==> src/rtl/hit_pair_packer_if.sv <==
// Dual-lane R18 hit bus: single-lane fragment input side plus paired output side.
// The packer uses the slave view; whatever feeds fragments and consumes pairs uses the master view.
interface hit_pair_packer_if #(
  parameter int SIGFIG = 24,
  parameter int AXIS   = 3,
  parameter int COLORS = 3
);
  logic                                     halt_RnnnnL;
  logic                                     flush_RnnnnH;
  logic signed [AXIS-1:0][SIGFIG-1:0]       hit_R16S;
  logic        [COLORS-1:0][SIGFIG-1:0]     color_R16U;
  logic                                     hit_valid_R16H;
  logic                                     hit_ready_R16H;
  logic signed [1:0][AXIS-1:0][SIGFIG-1:0]  hit_R18S;
  logic        [1:0][COLORS-1:0][SIGFIG-1:0] color_R18U;
  logic        [1:0]                        hit_valid_R18H;
  logic                                     empty_RnnnnH;

  modport master (
    output halt_RnnnnL,
    output flush_RnnnnH,
    output hit_R16S,
    output color_R16U,
    output hit_valid_R16H,
    input  hit_ready_R16H,
    input  hit_R18S,
    input  color_R18U,
    input  hit_valid_R18H,
    input  empty_RnnnnH
  );

  modport slave (
    input  halt_RnnnnL,
    input  flush_RnnnnH,
    input  hit_R16S,
    input  color_R16U,
    input  hit_valid_R16H,
    output hit_ready_R16H,
    output hit_R18S,
    output color_R18U,
    output hit_valid_R18H,
    output empty_RnnnnH
  );
endinterface

==> src/rtl/hit_pair_packer.sv <==
// Packs a single-lane fragment stream into dual-lane hits for the z-buffer.
// Two fragments share a cycle only when every color channel matches, since the z-buffer reads lane 0 color only.
module hit_pair_packer #(
  parameter int SIGFIG  = 24,
  parameter int RADIX   = 10,
  parameter int AXIS    = 3,
  parameter int COLORS  = 3,
  parameter int TIMEOUT = 8
) (
  input  logic              clk,
  input  logic              rst,
  hit_pair_packer_if.slave  bus
);

  localparam int TW = $clog2(TIMEOUT + 1);
  localparam logic [TW-1:0] TIMER_LAST = TW'(TIMEOUT - 1);

  if (TIMEOUT < 1 || TIMEOUT > 255 || RADIX < 0 || RADIX > SIGFIG) begin : g_bad_param
    $error("hit_pair_packer: TIMEOUT must be 1..255 and RADIX must fit in SIGFIG");
  end

  typedef logic signed [AXIS-1:0][SIGFIG-1:0]       hit_t;
  typedef logic        [COLORS-1:0][SIGFIG-1:0]     col_t;
  typedef logic signed [1:0][AXIS-1:0][SIGFIG-1:0]  hit_pair_t;
  typedef logic        [1:0][COLORS-1:0][SIGFIG-1:0] col_pair_t;

  typedef enum logic {
    EMPTY = 1'b0,
    HELD  = 1'b1
  } state_t;

  state_t     state_q, state_n;
  hit_t       hold_hit_q, hold_hit_n;
  col_t       hold_col_q, hold_col_n;
  logic [TW-1:0] timer_q, timer_n;
  hit_pair_t  out_hit_q, out_hit_n;
  col_pair_t  out_col_q, out_col_n;
  logic [1:0] out_valid_q, out_valid_n;

  logic colors_match;
  logic timer_expired;

  assign colors_match  = (bus.color_R16U == hold_col_q);
  assign timer_expired = (timer_q == TIMER_LAST);

  always_ff @(posedge clk or negedge rst) begin
    if (!rst) begin
      state_q     <= EMPTY;
      hold_hit_q  <= '0;
      hold_col_q  <= '0;
      timer_q     <= '0;
      out_hit_q   <= '0;
      out_col_q   <= '0;
      out_valid_q <= 2'b00;
    end else begin
      state_q     <= state_n;
      hold_hit_q  <= hold_hit_n;
      hold_col_q  <= hold_col_n;
      timer_q     <= timer_n;
      out_hit_q   <= out_hit_n;
      out_col_q   <= out_col_n;
      out_valid_q <= out_valid_n;
    end
  end

  // Halt freezes everything; the held fragment leaves on pairing, mismatch, flush or timeout, in that priority.
  always_comb begin
    state_n     = state_q;
    hold_hit_n  = hold_hit_q;
    hold_col_n  = hold_col_q;
    timer_n     = timer_q;
    out_hit_n   = out_hit_q;
    out_col_n   = out_col_q;
    out_valid_n = 2'b00;

    if (bus.halt_RnnnnL) begin
      case (state_q)
        EMPTY: begin
          if (bus.hit_valid_R16H) begin
            hold_hit_n = bus.hit_R16S;
            hold_col_n = bus.color_R16U;
            timer_n    = '0;
            state_n    = HELD;
          end
        end
        HELD: begin
          if (bus.hit_valid_R16H && colors_match) begin
            out_valid_n  = 2'b11;
            out_hit_n[0] = hold_hit_q;
            out_col_n[0] = hold_col_q;
            out_hit_n[1] = bus.hit_R16S;
            out_col_n[1] = bus.color_R16U;
            timer_n      = '0;
            state_n      = EMPTY;
          end else if (bus.hit_valid_R16H) begin
            out_valid_n  = 2'b01;
            out_hit_n[0] = hold_hit_q;
            out_col_n[0] = hold_col_q;
            hold_hit_n   = bus.hit_R16S;
            hold_col_n   = bus.color_R16U;
            timer_n      = '0;
          end else if (bus.flush_RnnnnH || timer_expired) begin
            out_valid_n  = 2'b01;
            out_hit_n[0] = hold_hit_q;
            out_col_n[0] = hold_col_q;
            timer_n      = '0;
            state_n      = EMPTY;
          end else begin
            timer_n = timer_q + TW'(1);
          end
        end
        default: begin
          state_n = EMPTY;
        end
      endcase
    end
  end

  assign bus.hit_ready_R16H = bus.halt_RnnnnL;
  assign bus.empty_RnnnnH   = (state_q == EMPTY);
  assign bus.hit_R18S       = out_hit_q;
  assign bus.color_R18U     = out_col_q;
  assign bus.hit_valid_R18H = out_valid_q;

endmodule
==> src/flat_wrapper.sv <==
// flat-port wrapper written by rule: the top's interface ports become plain ports
module hit_pair_packer_flat 
#(
  parameter int SIGFIG  = 24,
  parameter int RADIX   = 10,
  parameter int AXIS    = 3,
  parameter int COLORS  = 3,
  parameter int TIMEOUT = 8
)
  (clk, rst, bus_halt_RnnnnL, bus_flush_RnnnnH, bus_hit_R16S, bus_color_R16U, bus_hit_valid_R16H, bus_hit_ready_R16H, bus_hit_R18S, bus_color_R18U, bus_hit_valid_R18H, bus_empty_RnnnnH);
  hit_pair_packer_if #(.SIGFIG(SIGFIG), .AXIS(AXIS), .COLORS(COLORS)) bus_i ();
  input  logic clk;
  input  logic rst;
  input wire logic [$bits(bus_i.halt_RnnnnL)-1:0] bus_halt_RnnnnL;
  input wire logic [$bits(bus_i.flush_RnnnnH)-1:0] bus_flush_RnnnnH;
  input wire logic [$bits(bus_i.hit_R16S)-1:0] bus_hit_R16S;
  input wire logic [$bits(bus_i.color_R16U)-1:0] bus_color_R16U;
  input wire logic [$bits(bus_i.hit_valid_R16H)-1:0] bus_hit_valid_R16H;
  output wire logic [$bits(bus_i.hit_ready_R16H)-1:0] bus_hit_ready_R16H;
  output wire logic [$bits(bus_i.hit_R18S)-1:0] bus_hit_R18S;
  output wire logic [$bits(bus_i.color_R18U)-1:0] bus_color_R18U;
  output wire logic [$bits(bus_i.hit_valid_R18H)-1:0] bus_hit_valid_R18H;
  output wire logic [$bits(bus_i.empty_RnnnnH)-1:0] bus_empty_RnnnnH;
  assign bus_i.halt_RnnnnL = bus_halt_RnnnnL;
  assign bus_i.flush_RnnnnH = bus_flush_RnnnnH;
  assign bus_i.hit_R16S = bus_hit_R16S;
  assign bus_i.color_R16U = bus_color_R16U;
  assign bus_i.hit_valid_R16H = bus_hit_valid_R16H;
  assign bus_hit_ready_R16H = bus_i.hit_ready_R16H;
  assign bus_hit_R18S = bus_i.hit_R18S;
  assign bus_color_R18U = bus_i.color_R18U;
  assign bus_hit_valid_R18H = bus_i.hit_valid_R18H;
  assign bus_empty_RnnnnH = bus_i.empty_RnnnnH;
  hit_pair_packer #(.SIGFIG(SIGFIG), .RADIX(RADIX), .AXIS(AXIS), .COLORS(COLORS), .TIMEOUT(TIMEOUT)) u_core (.clk(clk), .rst(rst), .bus(bus_i));
endmodule
==> config.mk <==
export PLATFORM = asap7
export DESIGN_NAME = hit_pair_packer_flat
export DESIGN_NICKNAME = d
export VERILOG_FILES = /design/src/rtl/hit_pair_packer_if.sv /design/src/rtl/hit_pair_packer.sv /design/src/flat_wrapper.sv
export SDC_FILE = /design/constraint.sdc
export NUM_CORES = 1
export LEC_CHECK = 0
export ABC_AREA = 0
export BUFFER_PORTS_ARGS = -buffer_cell BUFx2_ASAP7_75t_R
export CAP_MARGIN = 10
export CORE_UTILIZATION = 41
export CORNER = WC
export DETAILED_ROUTE_END_ITERATION = 10
export GPL_TIMING_DRIVEN = 0
export PLACE_DENSITY = 0.61
export SLEW_MARGIN = 20
export SYNTH_ARGS = -nofsm -noshare
export SYNTH_HDL_FRONTEND = slang
export SYNTH_SLANG_ARGS = --single-unit
==> constraint.sdc <==
# times in ps, capacitances in fF
create_clock -name clk -period 780 [get_ports clk]
set_clock_uncertainty 10 [all_clocks]
set_input_delay 39 -clock clk [delete_from_list [all_inputs] [get_ports clk]]
set_output_delay 39 -clock clk [all_outputs]
set_load 3 [all_outputs]
Yosys cells after proc, flatten, opt, wreduce, memory -nomap -nowiden
Cells that the tools add are included.

word-level totals
  flip-flop bits (word level) = 439
  input port bits = 149
  output and inout port bits = 292
  logic and storage cells = 61

cells by class
  $add $sub $neg = 1
  equal/unequal tests = 4
  muxes and demuxes = 27
  bitwise gates (word level) = 1
  reduce and logical (&&, ||, !) cells = 7

operators by type and width
  cell                                           number
  two-way mux 72 bit                             10
  case mux 72 bit (2 select lines)               2
  == test 72 bit                                 1
  two-way mux 4 bit                              4
  two-way mux 2 bit                              4
  case mux 4 bit (2 select lines)                1
  AND reduction 3 bit                            2
  two-way mux 1 bit                              5
  adder 4 x 1 -> 4 bit, second input constant    1
  == test 4 x 3 -> 1 bit, second input constant  1
  != test 2 bit, second input constant           2
  AND reduction 2 bit                            2
  nonzero test 3 bit                             1
  case mux 1 bit (2 select lines)                1
  logical AND 1 bit                              1
  logical OR 1 bit                               1
  NOT 1 bit                                      1

Depth between registers and ports, before layout
Gate-level depths: netlist of the first run.

  depth in word-level cells = 7
  depth in mapped cells = 11
  gate-level depth less buffers = 6

Worst setup path after synthesis of the first run
OpenSTA, ideal clock, no wires.

  kind = register to register
  start = reg u_core.hold_col_q[16] (netlist bit)
  end = reg u_core.hold_hit_q[0] (netlist bit)
  setup time = 12.0 ps
  data arrival time = 562.2 ps
  data required time = 758.0 ps
  path slack = 195.8 ps
  cell stages (with the launch flop) = 11
  buffers on the path = 4
  clock period less this slack = 584.2 ps
  path through = DFFASRHQNx1 -> AO22x1 -> OR5x1 -> OR4x1 -> OR4x1 -> BUFx6f -> OR3x1 -> BUFx6f -> BUFx12f -> BUFx12f -> AO22x2

between the ends
  longest elaborated chain between the ends = 4

ends and longest elaborated chain
  item                           RTL line               source
  start: declaration             hit_pair_packer.sv:34  col_t hold_col_q, hold_col_n;
  start signal: assignment       hit_pair_packer.sv:58  hold_col_q <= hold_col_n;
  == test 72 bit                 hit_pair_packer.sv:43  assign colors_match = (bus.color_R16U == hold_col_q);
  logical AND 1 bit              hit_pair_packer.sv:87  if (bus.hit_valid_R16H && colors_match) begin
  != test 2 bit (no line)        -
  AND reduction 2 bit (no line)  -
  end signal: assignment         hit_pair_packer.sv:57  hold_hit_q <= hold_hit_n;
  end: declaration               hit_pair_packer.sv:33  hit_t hold_hit_q, hold_hit_n;

Every way passes these cells.
A chain may end at the register's enable or synchronous reset.

Worst setup path after layout of the first run
  start = reg u_core.hold_col_q[16] (netlist bit)
  end = reg u_core.out_hit_q, in the netlist u_core.bus.hit_R18S[114]

between the ends
  longest elaborated chain between the ends = 3

ends and longest elaborated chain
  item                           RTL line               source
  == test 72 bit                 hit_pair_packer.sv:43
  logical AND 1 bit              hit_pair_packer.sv:87
  AND reduction 3 bit (no line)  -
  end signal: assignment         hit_pair_packer.sv:60  out_hit_q <= out_hit_n;
  end: declaration               hit_pair_packer.sv:36  hit_pair_t out_hit_q, out_hit_n;

Every way passes these cells.

==> results by group, run 1 <==
Die
  – Initial Util: 41.3%
  – Area of the core: 775 µm²
  – Die W: 29.9 µm
  – Die outline height: 29.9 µm
  – Die area: 896 µm²
  – Placement Rows: 103
  – Number of I/O pins: 441

Synthesis
  – Mapped Avg Cell Area: 0.148 µm²
  – Synth Cell Area: 320 µm²
  – Yosys top cell by area: DFFASRHQNx1
  – Synth top area cells: DFFASRHQNx1 52%, OA21x2 9.5%, INVx1 6.1%, OR5x1 5.3%, NAND2x1 4.7%
  – Largest family of logic cells by synthesized area: compound AO/OA/AOI/OAI gates
  – Dominant synthesized flop cell: DFFASRHQNx1
  – Adder-cell share of the synthesized area: 0%
  – Top-area cell type share of the netlist area: 52.0%
  – Simple-gate share of the synthesized area: 16.9%
  – Xor/xnor cell area share of the yosys netlist: 2.11%
  – Seq/Total Area, Yosys: 52.0%
  – Netlist cell types: 35
  – Warnings from Yosys: 1
  – Fraction of registers with async set/reset: 100%
  – Post-synthesis compound-gate area fraction: 18.3%
  – Synthesized flop and latch total: 439
  – Mapped Cells: 2162

Setup path
  – Worst R2R Setup Slack: 61 ps
  – Most frequent CP cell: BUFx2
  – Critical path class: reg2reg
  – WP buf/inv: 2
  – Crit-path leading delay family: simple AND/OR/NAND/NOR gates
  – CP cell instances: OR2x2, AND5x1, AND3x1, AND4x1, AND5x2, BUFx2, BUFx2, OA21x2
  – Worst Setup Start Kind: flip-flop
  – R2R depth: 8
  – Worst EP required: 882 ps
  – CP peak stage delay: 138 ps
  – CP max stage cell: DFFASRHQNx1
  – Crit-path max FO: 10
  – CP endpoint kind: flip-flop
  – Arr. time, crit path: 820 ps
  – CP Depth: 8

Layout
  – N_diodes: 0
  – Util after Layout: 54.5%
  – NumNets Final: 3624
  – Fraction of layout cells with a size suffix above 1: 43.6%
  – Layout area overhead: 31.9%
  – Commonest non-fill, non-tap cells in the layout: 1006 x BUFx2, 444 x INVx1, 439 x DFFASRHQNx1, 439 x TIEHIx1, 299 x OA21x2
  – Commonest non-fill, non-tap cell in the layout: BUFx2
  – Final instance area: 422 µm²

Pwr
  – Power Density: 3100 mW/mm²
  – Combinational share of power: 29.6%
  – Clock share of power: 30.5%
  – VDD IR-drop max: 2.47 mV
  – Switch share: 33.1%
  – Part of the power in registers: 39.9%
  – P_int: 0.871 mW
  – Switch Pwr: 0.433 mW
  – Leak Pwr: 4250 nW

Clock network
  – CTS Buf Count: 27
  – Clock latency on the worst-skew pair: 147 ps
  – H-tree levels: 1
  – Clock buffer depth: 3
  – Post-CTS setup buffer count: 0
  – CTS tree: done
  – Hold buffer count at cts: 399
  – CTS Root Buffer Type: BUFx8
  – Clock sinks: 439
  – Clock transition at the registers of the reported paths: 24 ps

Place
  – Area after DPL: 382 µm²
  – HPWL Detailed: 7520 µm
  – RePlAce Congestion: 0.604
  – Port bufs: 437
  – Post-place setup slack: 70.6 ps

Timing
  – Setup TNS: 0 ps
  – Final Max Tran Viols: 0
  – Final Cycle Share: 92.2%
  – RSZ-0062 raised after global routing: no
  – Post-route worst setup slack: 61.0 ps
  – Worst-margin pin slew: 234 ps
  – Fmax: 1390 MHz
  – Final count of negative-setup-slack endpoints: 0
  – Headroom to the max-slew limit: 26.9%
  – Final Hold Viols: 0
  – Final Critical Period: 719 ps

Routing
  – Via count: 27495
  – DRT Wirelength: 10200 µm
  – WL/cell: 2.72 µm
  – Initial drt markers: 658
  – ANT nets after route: 0
  – Drt pass-1 iters: 4
  – DR DRC count: 0
  – Vias/cell: 7.33

Global routing
  – First-pass GRT wire length: 14700 µm
  – Global route overflow: 0
  – Vias in the first global route: 24134
  – Total GRT Usage: 13.2%
  – Largest net degree at the start of global routing: 58

Hold path
  – Worst hold path class: in2reg
  – Hold Path Depth: 5

Run status
  – Status: finished clean

Job
  – Max cap viols: 0
[worst paths after layout]
path	startpoint	end
setup / recovery	u_core.hold_col_q[16]	u_core.bus.hit_R18S[114]
max in group asynchronous	rst	u_core.bus.color_R18U[57]
min in group asynchronous	rst	u_core.bus.hit_R18S[42]
setup reg to reg	u_core.hold_col_q[16]	u_core.bus.hit_R18S[114]
hold reg to reg	u_core.timer_q[3]	u_core.timer_q[3]
hold / removal	bus_color_R16U[45]	u_core.hold_col_q[45]
[tightest hold or removal path, cell delays in order]
cell    delay [ps]
BUFx2           26
BUFx2           31
BUFx2           32
AND3x1          24
AO22x1          28
[sequential cells by signal (all words and copies together) (netlist names)]
signal                     flops
u_core.hold_hit_q             72
u_core.timer_q                 4
u_core.hold_col_q             72
u_core.bus.color_R18U        144
u_core.state_q                 1
u_core.bus.hit_R18S          144
u_core.bus.hit_valid_R18H      2
[power groups by stage]
| stage | logic [mW] | clock network (mW) | registers (mW) |
|---|---|---|---|
| floorplan | 0.238 | 0 | 0.522 |
| global placement | 0.351 | 0 | 0.535 |
| detailed placement | 0.358 | 0 | 0.529 |
| CTS | 0.386 | 0.402 | 0.521 |
| global route | 0.404 | 0.418 | 0.525 |
| finish | 0.387 | 0.399 | 0.521 |
[synthesized netlist by cell type (7+ instances only)]
cell type / n
AND3x1: 152
OA211x2: 7
AND4x1: 24
XOR2x2: 33
OA22x2: 19
AO22x1: 90
OA21x2: 299
AND5x1: 16
BUFx2: 161
NAND2x1: 173
OR5x1: 146
OR2x2: 13
INVx1: 444
XNOR2x2: 8
AO22x2: 60
AOI22x1: 12
DFFASRHQNx1: 439
OR4x1: 7
BUFx3: 14
[metal layers]
| metal | up-vias | routed length [µm] | global-route usage (%) | part of all wire (%) |
|---|---|---|---|---|
| M5 | 2 | 341 | 2.51 | 3.3 |
| M7 | - | 0 | 0 | 0 |
| M3 | 2282 | 4980 | 27.6 | 49 |
| M4 | 344 | 1220 | 3.40 | 12 |
| M6 | 0 | 5 | 0 | 0.049 |
| M2 | 15392 | 3660 | 31.1 | 36 |
| M1 | 9475 | - | - | - |
[stage by stage]
stage	total power [mW]	hold WS, ps	std cells
after global routing	1.35	1.21	3751
after floorplan	0.760	0.752	2600
after global placement	0.886	73.0	3295
after detailed placement	0.887	48.6	3303
after CTS	1.31	0.0509	3749
final	1.31	4.07	3751
[final cells by class]
| cell class | count | area [µm²] |
|---|---|---|
| buffer | 183 | 14.8 |
| clock buffer | 43 | 10.2 |
| clock inverter | 4 | 0.408 |
| fill | 4128 | 353 |
| inverter | 444 | 19.4 |
| multi-input combinational | 1095 | 119 |
| sequential | 439 | 166 |
| tap | 258 | 7.52 |
| tie | 439 | 19.2 |
| timing repair buffer | 846 | 64.8 |
[cells by family (layout without fill, tap and decap cells)]
| logic type | count (synthesis) | after routing |
|---|---|---|
| compound gates | 501 | 501 |
| xor+xnor | 42 | 42 |
| buf+inv | 627 | 1520 |
| flops | 439 | 439 |
| other cells | 1 | 439 |
| simple gates | 552 | 552 |
Power figures use the tool's default switching activity.
==> run 2, diff against run 1 <==
--- a/config.mk
+++ b/config.mk
@@ -12,6 +12,7 @@
 export CORNER = WC
 export DETAILED_ROUTE_END_ITERATION = 10
 export GPL_TIMING_DRIVEN = 0
+export MAX_ROUTING_LAYER = M5
 export PLACE_DENSITY = 0.61
 export SLEW_MARGIN = 20
 export SYNTH_ARGS = -nofsm -noshare
==> run 2 against run 1 <==
  * Clock power about the same
  * Sequential power about the same
  * Routed wire length decreased by 0.21%
  * Die area unchanged
  * Setup slack got worse by 2.4 ps
  * Maximum frequency decreased by 0.33%
  * Critical path depth unchanged
  * Design area unchanged
  * Core utilization unchanged
  * First-iteration DRC count increased by 4.0%
  * Clock-buffer cell count unchanged
==> results by group, run 2 (synthesis results as in run 1) <==
Setup path
  – Arr. time, crit path: 823 ps (+3 ps)
  – CP max stage cell: DFFASRHQNx1
  – CP peak stage delay: 137 ps (about the same)
  – Worst EP required: 882 ps (about the same)
  – Crit-path leading delay family: simple AND/OR/NAND/NOR gates
  – CP endpoint kind: flip-flop
  – Critical path class: reg2reg
  – WP buf/inv: 2 (unchanged)
  – Most frequent CP cell: BUFx2
  – Worst Setup Start Kind: flip-flop
  – Crit-path max FO: 10 (unchanged)
  – CP cell instances: OR2x2, AND5x1, AND3x1, AND4x1, AND5x2, BUFx2, BUFx2, OA21x2

Clock network
  – Clock transition at the registers of the reported paths: 24 ps (about the same)
  – Clock sinks: 439 (unchanged)
  – Hold buffer count at cts: 400 (+0.25%)
  – Clock latency on the worst-skew pair: 147 ps (about the same)
  – H-tree levels: 1 (unchanged)
  – Post-CTS setup buffer count: 0 (unchanged)
  – Clock buffer depth: 3 (unchanged)
  – CTS tree: done
  – CTS Buf Count: 27 (unchanged)
  – CTS Root Buffer Type: BUFx8

Routing
  – Initial drt markers: 684 (+4.0%)
  – Vias/cell: 7.27 (-0.81%)
  – ANT nets after route: 0 (unchanged)
  – DRT Wirelength: 10200 µm (-0.21%)
  – Drt pass-1 iters: 4 (unchanged)
  – Via count: 27272 (-0.81%)
  – DR DRC count: 0 (unchanged)
  – WL/cell: 2.71 µm (-0.21%)

Run status
  – Status: finished clean

Timing
  – Final Hold Viols: 0 (unchanged)
  – Final Max Tran Viols: 0 (unchanged)
  – RSZ-0062 raised after global routing: no
  – Final hold slack: 3.96 ps (-0.108 ps)
  – Headroom to the max-slew limit: 29.4% (+2.5 points)
  – Final count of negative-setup-slack endpoints: 0 (unchanged)
  – Final Cycle Share: 92.5% (+0.31 points)
  – Fmax: 1390 MHz (-0.33%)
  – Worst-margin pin slew: 226 ps (-8.12 ps)
  – Final Critical Period: 721 ps (+2.39 ps)
  – Post-route worst setup slack: 58.7 ps (-2.39 ps)

Global routing
  – First-pass GRT wire length: 14700 µm (+0.14%)
  – Total GRT Usage: 17.2% (+4.0 points)
  – Global route overflow: 0 (unchanged)
  – Vias in the first global route: 24089 (-0.19%)
  – Largest net degree at the start of global routing: 58 (unchanged)

Place
  – Port bufs: 437 (unchanged)
  – HPWL Detailed: 7520 µm (unchanged)
  – Post-place setup slack: 70.6 ps (-0.0730 ps)
  – RePlAce Congestion: 0.674 (+11%)

Die
  – Number of I/O pins: 441 (unchanged)
  – Initial Util: 41.3% (unchanged)
  – Die outline height: 29.9 µm (unchanged)
  – Die W: 29.9 µm (unchanged)
  – Die area: 896 µm² (unchanged)
  – Placement Rows: 103 (unchanged)
  – Area of the core: 775 µm² (unchanged)

Hold path
  – Worst hold path class: in2reg

Pwr
  – Leak Pwr: 4260 nW (about the same)
  – Power, Total: 1.31 mW (about the same)
  – Power Density: 3100 mW/mm² (about the same)
  – VDD IR-drop max: 2.47 mV (about the same)

Layout
  – Fraction of layout cells with a size suffix above 1: 43.6% (unchanged)
  – Commonest non-fill, non-tap cells in the layout: 1006 x BUFx2, 444 x INVx1, 439 x DFFASRHQNx1, 439 x TIEHIx1, 299 x OA21x2
  – N_diodes: 0 (unchanged)
  – Commonest non-fill, non-tap cell in the layout: BUFx2
  – Filler cells: 4128 (unchanged)
  – Reg area: 166 µm² (unchanged)
  – Footprint of the multi-input gates: 119 µm² (unchanged)
  – Layout area overhead: 31.9% (unchanged)
  – NumNets Final: 3624 (unchanged)

Job
  – Max cap viols: 0 (unchanged)
-- run 2: worst min-delay path, stage by stage --
cell and delay (ps):
BUFx2 26, BUFx2 31, BUFx2 32, AND3x1 24, AO22x1 28
-- run 2: worst paths after layout --
kind / start / endpoint / slack, ps / depth (start not counted)
min in group asynchronous: rst / u_core.bus.hit_R18S[42] / 11 / 6
setup reg to reg: u_core.hold_col_q[16] / u_core.bus.hit_R18S[121] / 59 / 8
setup / recovery: u_core.hold_col_q[16] / u_core.bus.hit_R18S[121] / 59 / 8
hold / removal: bus_color_R16U[45] / u_core.hold_col_q[45] / 4 / 5
max in group asynchronous: rst / u_core.bus.color_R18U[129] / 458 / 9
hold reg to reg: u_core.timer_q[3] / u_core.timer_q[3] / 76 / 1
-- run 2: through the flow --
step / cells / utilization [%] / setup TNS [ps] / cell area, µm²
after floorplan: 2600 / - / 0 / 339
after detailed placement: 3303 / 49.3 / 0 / 382
after CTS: 3750 / 54.5 / 0 / 422
final: 3751 / 54.5 / 0 / 422
after global routing: 3751 / 54.5 / 0 / 422
after global placement: 3295 / 48.8 / -294585 / 379
-- run 2: metal layers --
metal	vias up	wire length, µm	track usage (%)
M3	2245	4950	27.4
M7	-	0	-
M4	339	1190	3.18
M6	0	0	-
M5	0	358	2.66
M2	15213	3680	31.4
M1	9475	-	-
-- run 2: power breakdown --
part           internal (mW)  total [mW]  switching, mW  leakage (nW)
Combinational          0.176       0.388          0.209          3060
Sequential             0.481       0.521         0.0397           972
Clock                  0.214       0.399          0.185           221
-- run 2: area by class of cell --
type / instances / share of cell area [%]
clock inverter: 4 / 0.0967
timing repair buffer: 846 / 15.4
tap: 258 / 1.78
clock buffer: 43 / 2.41
tie: 439 / 4.55
inverter: 444 / 4.60
buffer: 183 / 3.51
multi-input combinational: 1095 / 28.3
sequential: 439 / 39.4
